[src/rtl/simon_pkg.sv]
// Shared types for the Simon Says core: colour encoding and sequencer state.
package simon_pkg;

    typedef enum logic [1:0] {
        RED    = 2'd0,
        GREEN  = 2'd1,
        BLUE   = 2'd2,
        YELLOW = 2'd3
    } color_t;

    typedef enum logic [2:0] {
        StIdle,
        StAppend,
        StShowOn,
        StShowGap,
        StInput
    } seq_state_t;

endpackage

[src/rtl/seq_mem.sv]
// Colour sequence store: synchronous write, combinational read, no reset.
module seq_mem
    import simon_pkg::*;
#(
    parameter int unsigned Depth = 16,
    parameter int unsigned AddrW = $clog2(Depth)
) (
    input  logic             clk,
    input  logic             we,
    input  logic [AddrW-1:0] waddr,
    input  color_t           wdata,
    input  logic [AddrW-1:0] raddr,
    output color_t           rdata
);

    color_t mem [Depth];

    always_ff @(posedge clk) begin
        if (we) begin
            mem[waddr] <= wdata;
        end
    end

    // Look-ahead reads past the last entry are harmless but must stay in range.
    assign rdata = (32'(raddr) < Depth) ? mem[raddr] : RED;

endmodule

[src/rtl/simon_sequencer.sv]
// Simon game engine: grows the colour sequence, replays it on the LEDs and checks
// the player's presses in order.
module simon_sequencer
    import simon_pkg::*;
#(
    parameter int unsigned MAX_LEN     = 16,
    parameter int unsigned SHOW_CYCLES = 8,
    parameter int unsigned GAP_CYCLES  = 4
) (
    input  logic                         clk,
    input  logic                         rst,
    input  logic                         start,
    input  logic [1:0]                   random_seq,
    input  logic                         btn_valid,
    input  logic [1:0]                   btn_color,
    output logic                         led_valid,
    output logic [1:0]                   led_color,
    output logic                         awaiting_input,
    output logic [$clog2(MAX_LEN+1)-1:0] level,
    output logic                         round_pass,
    output logic                         game_over,
    output logic                         game_win
);

    localparam int unsigned LW   = $clog2(MAX_LEN + 1);
    localparam int unsigned AW   = $clog2(MAX_LEN);
    localparam int unsigned TMax = (SHOW_CYCLES > GAP_CYCLES) ? SHOW_CYCLES : GAP_CYCLES;
    localparam int unsigned TW   = $clog2(TMax + 1);

    localparam logic [TW-1:0] ShowLast = TW'(SHOW_CYCLES - 1);
    localparam logic [TW-1:0] GapLast  = TW'(GAP_CYCLES - 1);
    localparam logic [LW-1:0] MaxLen   = LW'(MAX_LEN);

    seq_state_t    state_q;
    logic [LW-1:0] len_q;
    logic [LW-1:0] idx_q;
    logic [TW-1:0] tmr_q;

    logic [AW-1:0] raddr;
    color_t        rdata;
    color_t        led_next;
    logic          last;

    assign last  = (idx_q == len_q - LW'(1));
    assign level = len_q;

    // The gap state pre-fetches the next colour so the LED register loads it on entry.
    always_comb begin
        raddr = AW'(idx_q);
        if (state_q == StShowGap) begin
            raddr = AW'(idx_q + LW'(1));
        end else if (state_q == StAppend) begin
            raddr = '0;
        end
    end

    // First round: entry 0 is being written this very cycle, so bypass the memory.
    assign led_next = (len_q == '0) ? color_t'(random_seq) : rdata;

    seq_mem #(
        .Depth (MAX_LEN),
        .AddrW (AW)
    ) u_seq_mem (
        .clk   (clk),
        .we    (state_q == StAppend),
        .waddr (AW'(len_q)),
        .wdata (color_t'(random_seq)),
        .raddr (raddr),
        .rdata (rdata)
    );

    always_ff @(posedge clk or negedge rst) begin
        if (!rst) begin
            state_q        <= StIdle;
            len_q          <= '0;
            idx_q          <= '0;
            tmr_q          <= '0;
            led_valid      <= 1'b0;
            led_color      <= 2'b00;
            awaiting_input <= 1'b0;
            round_pass     <= 1'b0;
            game_over      <= 1'b0;
            game_win       <= 1'b0;
        end else begin
            round_pass <= 1'b0;
            game_over  <= 1'b0;
            game_win   <= 1'b0;
            unique case (state_q)
                StIdle: begin
                    if (start) begin
                        len_q   <= '0;
                        state_q <= StAppend;
                    end
                end
                StAppend: begin
                    len_q     <= len_q + LW'(1);
                    idx_q     <= '0;
                    tmr_q     <= '0;
                    led_valid <= 1'b1;
                    led_color <= led_next;
                    state_q   <= StShowOn;
                end
                StShowOn: begin
                    if (tmr_q == ShowLast) begin
                        tmr_q     <= '0;
                        led_valid <= 1'b0;
                        led_color <= 2'b00;
                        state_q   <= StShowGap;
                    end else begin
                        tmr_q <= tmr_q + TW'(1);
                    end
                end
                StShowGap: begin
                    if (tmr_q == GapLast) begin
                        tmr_q <= '0;
                        if (last) begin
                            idx_q          <= '0;
                            awaiting_input <= 1'b1;
                            state_q        <= StInput;
                        end else begin
                            idx_q     <= idx_q + LW'(1);
                            led_valid <= 1'b1;
                            led_color <= rdata;
                            state_q   <= StShowOn;
                        end
                    end else begin
                        tmr_q <= tmr_q + TW'(1);
                    end
                end
                StInput: begin
                    if (btn_valid) begin
                        if (btn_color != rdata) begin
                            game_over      <= 1'b1;
                            awaiting_input <= 1'b0;
                            state_q        <= StIdle;
                        end else if (!last) begin
                            idx_q <= idx_q + LW'(1);
                        end else if (len_q == MaxLen) begin
                            game_win       <= 1'b1;
                            awaiting_input <= 1'b0;
                            state_q        <= StIdle;
                        end else begin
                            round_pass     <= 1'b1;
                            awaiting_input <= 1'b0;
                            state_q        <= StAppend;
                        end
                    end
                end
                default: state_q <= StIdle;
            endcase
        end
    end

endmodule

[config.mk]
export PLATFORM = asap7
export DESIGN_NAME = simon_sequencer
export DESIGN_NICKNAME = d
export VERILOG_FILES = /design/src/rtl/simon_pkg.sv /design/src/rtl/seq_mem.sv /design/src/rtl/simon_sequencer.sv
export SDC_FILE = /design/constraint.sdc
export NUM_CORES = 1
export LEC_CHECK = 0
export BUFFER_PORTS_ARGS = -buffer_cell BUFx3_ASAP7_75t_R
export CORE_MARGIN = 0.75
export CORE_UTILIZATION = 61
export CORNER = BC
export DETAILED_ROUTE_END_ITERATION = 10
export PLACE_DENSITY = 0.81
export SYNTH_ARGS = -nofsm -noshare
export SYNTH_HDL_FRONTEND = slang
export SYNTH_SLANG_ARGS = --single-unit
[constraint.sdc]
# times in ps, capacitances in fF
create_clock -name clk -period 392 [get_ports clk]
set_clock_uncertainty 5 [all_clocks]
set_input_delay 39.2 -clock clk [delete_from_list [all_inputs] [get_ports clk]]
set_output_delay 39.2 -clock clk [all_outputs]
set_load 1 [all_outputs]
# ---- Word-level counts from Yosys, hierarchy flattened
# Memory sizes are Yosys's and may differ from the RTL's.
# Cells that the tools add are included.
dict set report classes {
  n_reduce_logical 11
  eq_ne 18
  addsub 4
  mux 52
}
# cell count
set op_table {}
lappend op_table {{$mux W5} 6}
lappend op_table {{$mux W1} 24}
lappend op_table {{$mux W3} 7}
lappend op_table {{$mux W4} 4}
lappend op_table {{$pmux W3 S5} 1}
lappend op_table {{$pmux W5 S3} 1}
lappend op_table {{$reduce_and A5 Y1} 3}
lappend op_table {{$ne A2 B2 Y1 const B} 7}
lappend op_table {{$pmux W4 S3} 1}
lappend op_table {{$add A5 B1 Y5 const B} 2}
lappend op_table {{$pmux W5 S2} 1}
lappend op_table {{$mux W2} 4}
lappend op_table {{$eq A3 B2 Y1 const B} 2}
lappend op_table {{$pmux W2 S3} 1}
lappend op_table {{$reduce_bool A3 Y1} 2}
lappend op_table {{$eq A5 B5 Y1} 1}
lappend op_table {{$eq A5 B5 Y1 const B} 1}
lappend op_table {{$logic_not A5 Y1} 1}
lappend op_table {{$sub A5 B1 Y5 const B} 1}
lappend op_table {{$add A4 B1 Y4 const B} 1}
lappend op_table {{$eq A4 B2 Y1 const B} 1}
lappend op_table {{$eq A4 B3 Y1 const B} 1}
lappend op_table {{$reduce_and A4 Y1} 1}
lappend op_table {{$reduce_bool A2 Y1} 2}
lappend op_table {{9 further kinds} 9}
dict set report word_totals {
  word_cells 96
  output_inout_bits 12
  mem_bits_rw 32
  regBits 24
  memories 1
}
# memory depth word_bits read_ports rd_ports_with_merged_regs write_ports line_no
set mem_list {}
lappend mem_list {u_seq_mem.mem 16 2 1 0 1 seq_mem.sv:16} ;# color_t mem [Depth];

# ---- Logic depth before layout (Yosys ltp)
# Gate-level depths: netlist of run 1.
# An unclocked memory read counts as a cell.
dict set report logic_depth {
  word_depth 8
  ltp_mapped 12
}

# ---- Cells and area by module
# From an unflattened synthesis of run 1, not the netlist that was laid out.
dict set report hier_totals {
  hier_cells 393
  hier_area_um2 50.695
}
# module seq_area_each_um2 cells_each n_inst area_each_um2
set modules_own_cells {}
lappend modules_own_cells {simon_sequencer 9.098 203 1 26.973}
lappend modules_own_cells {seq_mem 9.331 190 1 23.722}

# ---- Least setup slack after synthesis of run 1
# Ideal clock, no wire load.
dict set report synth_timing {
  path_kind {reg-to-reg}
  from {reg state_q[0]}
  to {reg state_q[2]}
  slack_ps 66.3
  arrival_time_ps 305.7
  path_buffers 2
  path_stages_with_launch 13
  path_cell_list {DFFASRHQNx1 -> INVx2 -> AO21x1 -> BUFx2 -> OA21x2 -> OA222x2 -> OA211x2 -> OA211x2 -> AO21x1 -> OR4x1 -> BUFx6f -> OAI21x1 -> AO32x1}
}
dict set report synth_via {
  elab_chain_cells 8
  word_cells_on_any_way 18
}
# item line_no
set synth_rtl {}
lappend synth_rtl {{start, declared} simon_sequencer.sv:34} ;# seq_state_t state_q;
lappend synth_rtl {{start signal, assigned} simon_sequencer.sv:74} ;# state_q <= StIdle;
lappend synth_rtl {{start signal, assigned} simon_sequencer.sv:92} ;# state_q <= StAppend;
lappend synth_rtl {{start signal, assigned} simon_sequencer.sv:101} ;# state_q <= StShowOn;
lappend synth_rtl {{$eq A3 B1 Y1} {simon_sequencer.sv:52, simon_sequencer.sv:88}}
lappend synth_rtl {{$mux W4} simon_sequencer.sv:52} ;# end else if (state_q == StAppend) begin
lappend synth_rtl {{$mux W4} simon_sequencer.sv:50} ;# if (state_q == StShowGap) begin
lappend synth_rtl {{$mem_v2 Z16 W2} -}
lappend synth_rtl {{$ne A2 B2 Y1} simon_sequencer.sv:132} ;# if (btn_color != rdata) begin
lappend synth_rtl {{$mux W3} simon_sequencer.sv:132}
lappend synth_rtl {{$mux W3} simon_sequencer.sv:131} ;# if (btn_valid) begin
lappend synth_rtl {{$pmux W3 S5} simon_sequencer.sv:88} ;# unique case (state_q)
# Several ways; a longest one is shown, not always the timed one. The select of a mux whose other input is x is not followed.
# A chain may end at the register's enable or synchronous reset.

# ---- Worst setup path in the final report of run 1
dict set report layout_timing {
  from {reg state_q[2]}
  to {reg idx_q[1]}
}
dict set report layout_via {
  elab_chain_cells 7
  word_cells_on_any_way 14
}
# item line_no
set layout_rtl {}
lappend layout_rtl {{$eq A3 B1 Y1} {simon_sequencer.sv:52, simon_sequencer.sv:88}}
lappend layout_rtl {{$mux W4} simon_sequencer.sv:52}
lappend layout_rtl {{$mux W4} simon_sequencer.sv:50}
lappend layout_rtl {{$mem_v2 Z16 W2} -}
lappend layout_rtl {{$ne A2 B2 Y1} simon_sequencer.sv:132}
lappend layout_rtl {{$ne A2 B2 Y1 (no line)} -}
lappend layout_rtl {{$reduce_and A5 Y1 (no line)} -}
lappend layout_rtl {{end signal, assigned} simon_sequencer.sv:121} ;# idx_q <= idx_q + LW'(1);
lappend layout_rtl {{end signal, assigned} simon_sequencer.sv:137} ;# idx_q <= idx_q + LW'(1);
lappend layout_rtl {{end, declared} simon_sequencer.sv:36} ;# logic [LW-1:0] idx_q;
# Several ways; a longest one is shown, not always the timed one.

==> results by group, run 1 <==
Worst setup path
  – Worst-path fanout max: 12
  – Crit path top cell by count: OA211x2
  – Cells along the critical path: INVx1 > OR5x1 > OA21x2 > OA222x2 > OA211x2 > OA211x2 > AO21x1 > OR4x1 > OAI21x1 > AO32x1
  – Reg2Reg Setup Slack: 24 ps
  – Slowest cell delay on critical path: 63 ps
  – CP max stage cell: DFFASRHQNx1
  – Crit. End Element: flip-flop
  – Worst setup path category: reg -> reg
  – Critical Path Start Type: flip-flop
  – Crit path launch: state_q[2]
  – Worst r2r src: state_q[2]
  – Crit path arrival time: 397 ps
  – Worst EP required: 421 ps

Die
  – Die height: around 11 um
  – Die area: 112 sq um
  – IO Count: 20
  – Die width: about 11 um
  – Rows: 33
  – Starting Density: between 60% and 70%
  – Core ar.: 80.4 sq um

Detailed routing
  – Per-cell routed wire length: 1.96 um
  – Via density: ~7.5
  – Routed vias: 3766
  – Routed WL: just under 1000 um
  – DRT iter0 DRCs: a little over 70
  – Pre-Repair DR Iteration Count: 4
  – Final antenna-violating net count: 0
  – Routed wl M3: 501 um
  – M2 WL: 373 um
  – M4 WL: 93 um
  – DRC Markers: 0

STA
  – Final Cycle Share: 93.9%
  – Final setup violation count: 0
  – Worst slew pin tran: 78.8 ps
  – RSZ-0062 raised after global routing: false
  – Max-Slew Margin vs Limit: 75.4%
  – Hold Violations, Final: 0
  – Slew Viols, Final: 0
  – Crit path time final: 368 ps
  – Setup TNS: 0 ps
  – Peak Freq: 2720 MHz

Min path
  – Hold crit path type: in -> async

Final layout
  – Antenna diodes: 0
  – Layout Nets: 440
  – Fin area: 54.9 sq um
  – Non-filler cells, final: 499
  – Area grow syn2layout: 9.63%
  – Share of cells above drive strength 1: roughly 30%

GRT
  – M3 GRT Util: 22.8%
  – M4 Use GR: approximately 2.2%
  – M2 usage: 26.3%
  – Pin count of the biggest net entering global routing: 21
  – Remaining Overflow, GRT: 0
  – First-pass GRT wire length: around 1600 um
  – GR Util All Layers: 10.9%
  – GRT Max-Usage Layer: M2
  – Vias in the first global route: around 3.3k

Job
  – Max cap viols: 0

Placed design
  – Placed Area: 53.8 sq um
  – Routability Congestion: 0.601
  – Placed insts: just under 500
  – Port Buffers: 19
  – Post-DP HPWL: 743 um

Pwr
  – Leakage: between 30 and 40 nW
  – Power per cell area: 5850 mW/mm^2
  – Peak VDD IR: roughly 0.0018 V

Clocking
  – CTS root buf: BUFx2
  – CTS clk-pin slew, worst paths: 38 ps
  – CTS Sinks: 56
  – Worst skew pair latency: 46 ps
  – CTS H-tree lvls: 2
  – Num CTS Buffers: 5
  – Max Root-Sink Buffers: 2
  – CTS tree: done

Synthesis
  – Syn Area/Cell: 0.128 sq um
  – Cells after Synth: 392
  – Synth Flop Type: DFFHQNx1
  – Most frequent cell after synthesis: AO21x1
  – Ranking of synthesized cells by area: DFFHQNx1, DFFASRHQNx1, AO21x1
  – Synth async-reset ratio: 42.9%
  – Yosys top cell area share: 18.6%
  – Synth area leader: DFFHQNx1
  – Cell Area, Synth: 50.1 sq um
  – Flops & latches, synth: 56
  – Post-synth top cells: AO21x1, NOR2x1, DFFHQNx1, NAND2x1, INVx1
  – Netlist cell types: 36
  – Synth warn: 1
  – Post-synthesis sequential area ratio: 36.8%

Outcome
  – Outcome: completed
final timing paths:
path                                             end  cells past startpoint
worst max-delay path                        idx_q[1]                     10
worst min-delay path                        game_win                      3
worst max register to register              idx_q[1]                     10
worst min register to register              tmr_q[1]                      1
max in group asynchronous                   level[1]                      4
min in group clk                u_seq_mem.mem[12][1]                      2
placed cells by master, fill, tap and decap left out, types with 8 or more instances in the layout:
cell type and n:
OA211x2 15, AND2x2 22, NOR2x1 39, AO21x1 49, AND3x1 14, BUFx3 24
NAND2x1 32, BUFx2 8, TIEHIx1 24, OR4x1 9, OA21x2 23, OAI21x1 11
DFFASRHQNx1 24, OR2x2 10, INVx1 29, DFFHQNx1 32, OR3x1 12
worst max-delay path, delay by kind of cell, from the launching register on:
family / cells / cell delay [ps]
and+or+nand+nor: 2 / 97
buffers and inverters: 1 / 25
AOI/OAI and AO/OA: 7 / 164
DFF: 1 / 63
final cells by class:
class / instances / area (sq um)
Tap cell: 66 / 1.92
Clock inverter: 2 / 0.146
Clock buffer: 6 / 0.802
Fill cell: 460 / 25.4
Timing Repair Buffer: 28 / 2.46
Multi-Input combinational cell: 286 / 28.7
Tie cell: 24 / 1.05
Sequential cell: 56 / 18.4
Inverter: 31 / 1.44
flip-flops by register name, summed over array words and instances (netlist names):
register        cells
round_pass          1
state_q             3
game_over           1
led_color           2
led_valid           1
idx_q               5
u_seq_mem.mem      32
level               5
tmr_q               4
awaiting_input      1
game_win            1
power breakdown:
part | internal [mW] | total (mW) | switching [mW]
clock | 0.0550 | 0.128 | 0.0731
sequential | 0.181 | 0.181 | 0.000352
combinational | 0.00354 | 0.0122 | 0.00860
metal layers:
layer | vias up | part of all wire (%)
M1 | 1433 | -
M5 | 0 | 1.3
M7 | - | 0
M2 | 2073 | 38
M4 | 21 | 9.5
M3 | 239 | 51
M6 | 0 | 0
timing repair:
| item | in CTS | in global routing |
|---|---|---|
| endpoints found under the hold margin | 24 | 0 |
| setup buffers | 0 | 0 |
| endpoints found under the setup margin | 0 | 0 |
| resized for setup | 0 | 0 |
| hold buffers | 3 | 0 |
metrics by stage:
stage | utilization, % | power (mW) | setup slack [ps] | hold WS (ps)
finish | 68.4 | 0.321 | 24.1 | 7.99
global route | 68.4 | 0.327 | 15.9 | 6.90
CTS | 68.4 | 0.321 | 28.2 | 8.73
detailed placement | 66.9 | 0.199 | 32.4 | 39.1
global placement | 66.9 | 0.199 | 37.0 | 38.9
floorplan | - | 0.194 | 66.3 | 17.3
kinds of logic (layout without fill, tap and decap cells):
kind of cell,count (synthesis),count (layout),share of synthesized area (%)
simple gates,148,148,26.6
compound gates,132,132,28.7
other cells,1,24,0.0873
xor+xnor,6,6,1.92
flops,56,56,36.8
buf+inv,49,67,5.91
(Power assumes the default switching activity.)
==> run 2, diff against run 1 <==
--- a/config.mk
+++ b/config.mk
@@ -7,10 +7,10 @@
 export LEC_CHECK = 0
 export BUFFER_PORTS_ARGS = -buffer_cell BUFx3_ASAP7_75t_R
 export CORE_MARGIN = 0.75
-export CORE_UTILIZATION = 61
+export CORE_UTILIZATION = 63
 export CORNER = BC
 export DETAILED_ROUTE_END_ITERATION = 10
-export PLACE_DENSITY = 0.81
+export PLACE_DENSITY = 0.84
 export SYNTH_ARGS = -nofsm -noshare
 export SYNTH_HDL_FRONTEND = slang
 export SYNTH_SLANG_ARGS = --single-unit
==> constraint.sdc (replaced) <==
# times in ps, capacitances in fF
create_clock -name clk -period 440 [get_ports clk]
set_clock_uncertainty 5 [all_clocks]
set_input_delay 44 -clock clk [delete_from_list [all_inputs] [get_ports clk]]
set_output_delay 44 -clock clk [all_outputs]
set_load 1 [all_outputs]
==> run 2 against run 1 <==
  * Worst setup slack better by 43 ps
  * Combinational power down 14%
  * Global-route usage down 0.090 points
  * Clock power shrank 31%
  * Register-to-register slack better by 43 ps
  * Sequential cell count unchanged
  * First-iteration DRC count increased by 28%
  * Critical path type unchanged
==> results by group, run 2 (synthesis gave the netlist of run 1 again) <==
Worst setup path
  – Worst path depth: 10 (unchanged)
  – CP max stage cell: DFFASRHQNx1 (unchanged)
  – Crit path arrival time: 402 ps (was 397 ps)
  – Worst EP required: 469 ps (was 421 ps)
  – Critical path's top delay family: compound AO/OA/AOI/OAI gates (unchanged)
  – Worst setup path category: reg -> reg (unchanged)
  – R2r worst-path depth: 10 (unchanged)
  – Slowest cell delay on critical path: 73 ps (was 63 ps)
  – Worst-path fanout max: 12 (unchanged)
  – Cells along the critical path: BUFx3 > OR2x2 > AO21x1 > OA22x2 > OA211x2 > OR3x1 > AND3x1 > OR4x1 > OAI21x1 > AO32x1 (was INVx1 > OR5x1 > OA21x2 > OA222x2 > OA211x2 > OA211x2 > AO21x1 > OR4x1 > OAI21x1 > AO32x1)
  – Critical Path Start Type: flip-flop (unchanged)
  – Crit. End Element: flip-flop (unchanged)
  – Bufs and invs on worst path: 1 (unchanged)

Detailed routing
  – Routed vias: 3712 (was 3766)
  – DRC Markers: 0 (unchanged)
  – DRT iter0 DRCs: 91 (was 71)
  – Routed WL: 949 um (was 980 um)
  – Pre-Repair DR Iteration Count: 3 (was 4)
  – Final antenna-violating net count: 0 (unchanged)
  – Via density: 7.51 (was 7.55)
  – M2 WL: 348 um (was 373 um)
  – Top layer in use: M5 (unchanged)
  – Routed wl M3: 498 um (was 501 um)
  – M4 WL: 84 um (was 93 um)
  – Per-cell routed wire length: 1.92 um (was 1.96 um)

Pwr
  – Peak VDD IR: 0.00223 V (was 0.00185 V)
  – Leakage: 35.2 nW (was 36.0 nW)
  – Tot Pwr: 0.260 mW (was 0.321 mW)
  – Power per cell area: 4780 mW/mm^2 (was 5850 mW/mm^2)

Placed design
  – Placed insts: 484 (was 488)
  – Routability Congestion: 0.599 (was 0.601)
  – Port Buffers: 19 (unchanged)
  – Post-DP HPWL: 718 um (was 743 um)
  – Placed Area: 53.5 sq um (was 53.8 sq um)

Clocking
  – CTS clk-pin slew, worst paths: 40 ps (was 38 ps)
  – Max Root-Sink Buffers: 2 (unchanged)
  – CTS H-tree lvls: 2 (unchanged)
  – CTS Sinks: 56 (unchanged)
  – Resize count post-CTS: 0 (unchanged)
  – Num CTS Buffers: 5 (unchanged)
  – CTS root buf: BUFx2 (unchanged)
  – Post-CTS Setup Repair Bufs: 0 (unchanged)
  – CTS tree: done (unchanged)
  – Worst skew pair latency: 46 ps (about the same)
  – CTS Hold Bufs: 1 (was 3)

Die
  – Die width: 10.4 um (was 10.6 um)
  – Rows: 32 (was 33)
  – Starting Density: 65.1% (was 62.3%)
  – IO Count: 20 (unchanged)
  – Core ar.: 77.0 sq um (was 80.4 sq um)
  – Die height: 10.4 um (was 10.6 um)
  – Die area: 109 sq um (was 112 sq um)

Final layout
  – Area grow syn2layout: 8.29% (was 9.63%)
  – Antenna diodes: 0 (unchanged)
  – Largest register FFs: 32 (unchanged)
  – Commonest non-fill, non-tap cell in the layout: AO21x1 (unchanged)
  – Multi-input gate area: 28.7 sq um (unchanged)
  – Flip-flop and latch area: 18.4 sq um (unchanged)
  – Share of cells above drive strength 1: 29.1% (was 29.6%)
  – Fin area: 54.3 sq um (was 54.9 sq um)
  – Biggest register: u_seq_mem.mem (unchanged)
  – Most frequent cells in the layout: AO21x1, NOR2x1, NAND2x1, DFFHQNx1, INVx1 (unchanged)
  – Non-filler cells, final: 494 (was 499)
  – # fillers: 412 (was 460)
  – Layout Nets: 437 (was 440)

STA
  – Setup TNS: 0 ps (unchanged)
  – Hold Violations, Final: 0 (unchanged)
  – Final Cycle Share: 84.9% (was 93.9%)
  – Crit path time final: 373 ps (was 368 ps)
  – Hold slack: 11.2 ps (was 7.99 ps)
  – Worst slew pin tran: 78.8 ps (about the same)
  – RSZ-0062 raised after global routing: false (unchanged)
  – Max-Slew Margin vs Limit: 75.4% (about the same)
  – Final setup violation count: 0 (unchanged)
  – Slew Viols, Final: 0 (unchanged)
  – Peak Freq: 2680 MHz (was 2720 MHz)

GRT
  – GR Util All Layers: 10.8% (was 10.9%)
  – Pin count of the biggest net entering global routing: 25 (was 21)
  – Remaining Overflow, GRT: 0 (unchanged)
  – Vias in the first global route: 3267 (was 3281)
  – First-pass GRT wire length: 1550 um (was 1570 um)

Min path
  – Hold crit path type: in -> async (unchanged)

Job
  – Max cap viols: 0 (unchanged)

Outcome
  – Outcome: completed (unchanged)
-- run 2: cell count changes in the layout (fill, tap and decap cells not counted) --
| cell | change |
|---|---|
| INVx5 | +2 |
| BUFx2 | -1 |
| BUFx24 | -1 |
| BUFx3 | -1 |
| BUFx6f | -1 |
| INVx3 | -1 |
-- run 2: power by group --
| group | total [mW] | switching [mW] | internal (mW) |
|---|---|---|---|
| registers | 0.161 | 0.000322 | 0.161 |
| logic | 0.0105 | 0.00751 | 0.00300 |
| clock network | 0.0879 | 0.0662 | 0.0217 |
| total | 0.260 | 0.0740 | 0.186 |
-- run 2: worst paths after layout --
check,end,startpoint,slack [ps]
max in group asynchronous,idx_q[0],rst,396
setup reg to reg,idx_q[1],idx_q[1],67
hold / removal,led_color[0],rst,11
hold reg to reg,tmr_q[1],tmr_q[1],41
setup / recovery,idx_q[1],idx_q[1],67
min in group clk,u_seq_mem.mem[8][1],random_seq[1],17
-- run 2: final cells by class --
type / count / area share (%)
tap: 64 / 3.44
multi-input combinational: 286 / 52.8
sequential: 56 / 34.0
clock buffer: 5 / 0.672
timing repair buffer: 25 / 3.98
clock inverter: 3 / 0.511
inverter: 31 / 2.66
tie: 24 / 1.93
-- run 2: tightest hold or removal path, delay by kind of cell --
kind / cells / cell delay [ps]
buf+inv: 3 / 47
-- run 2: metal layers --
layer	up-vias	GRT usage (%)
M7	-	0
M4	22	1.89
M2	2042	24.9
M6	0	0
M3	221	23.5
M1	1427	-
M5	0	2.12
-- run 2: metrics by stage --
stage,util [%],setup WS [ps]
floorplan,-,114
global placement,69.5,80.2
detailed placement,69.5,75.3
CTS,70.4,71.1
global route,70.5,59.1
finish,70.5,66.6
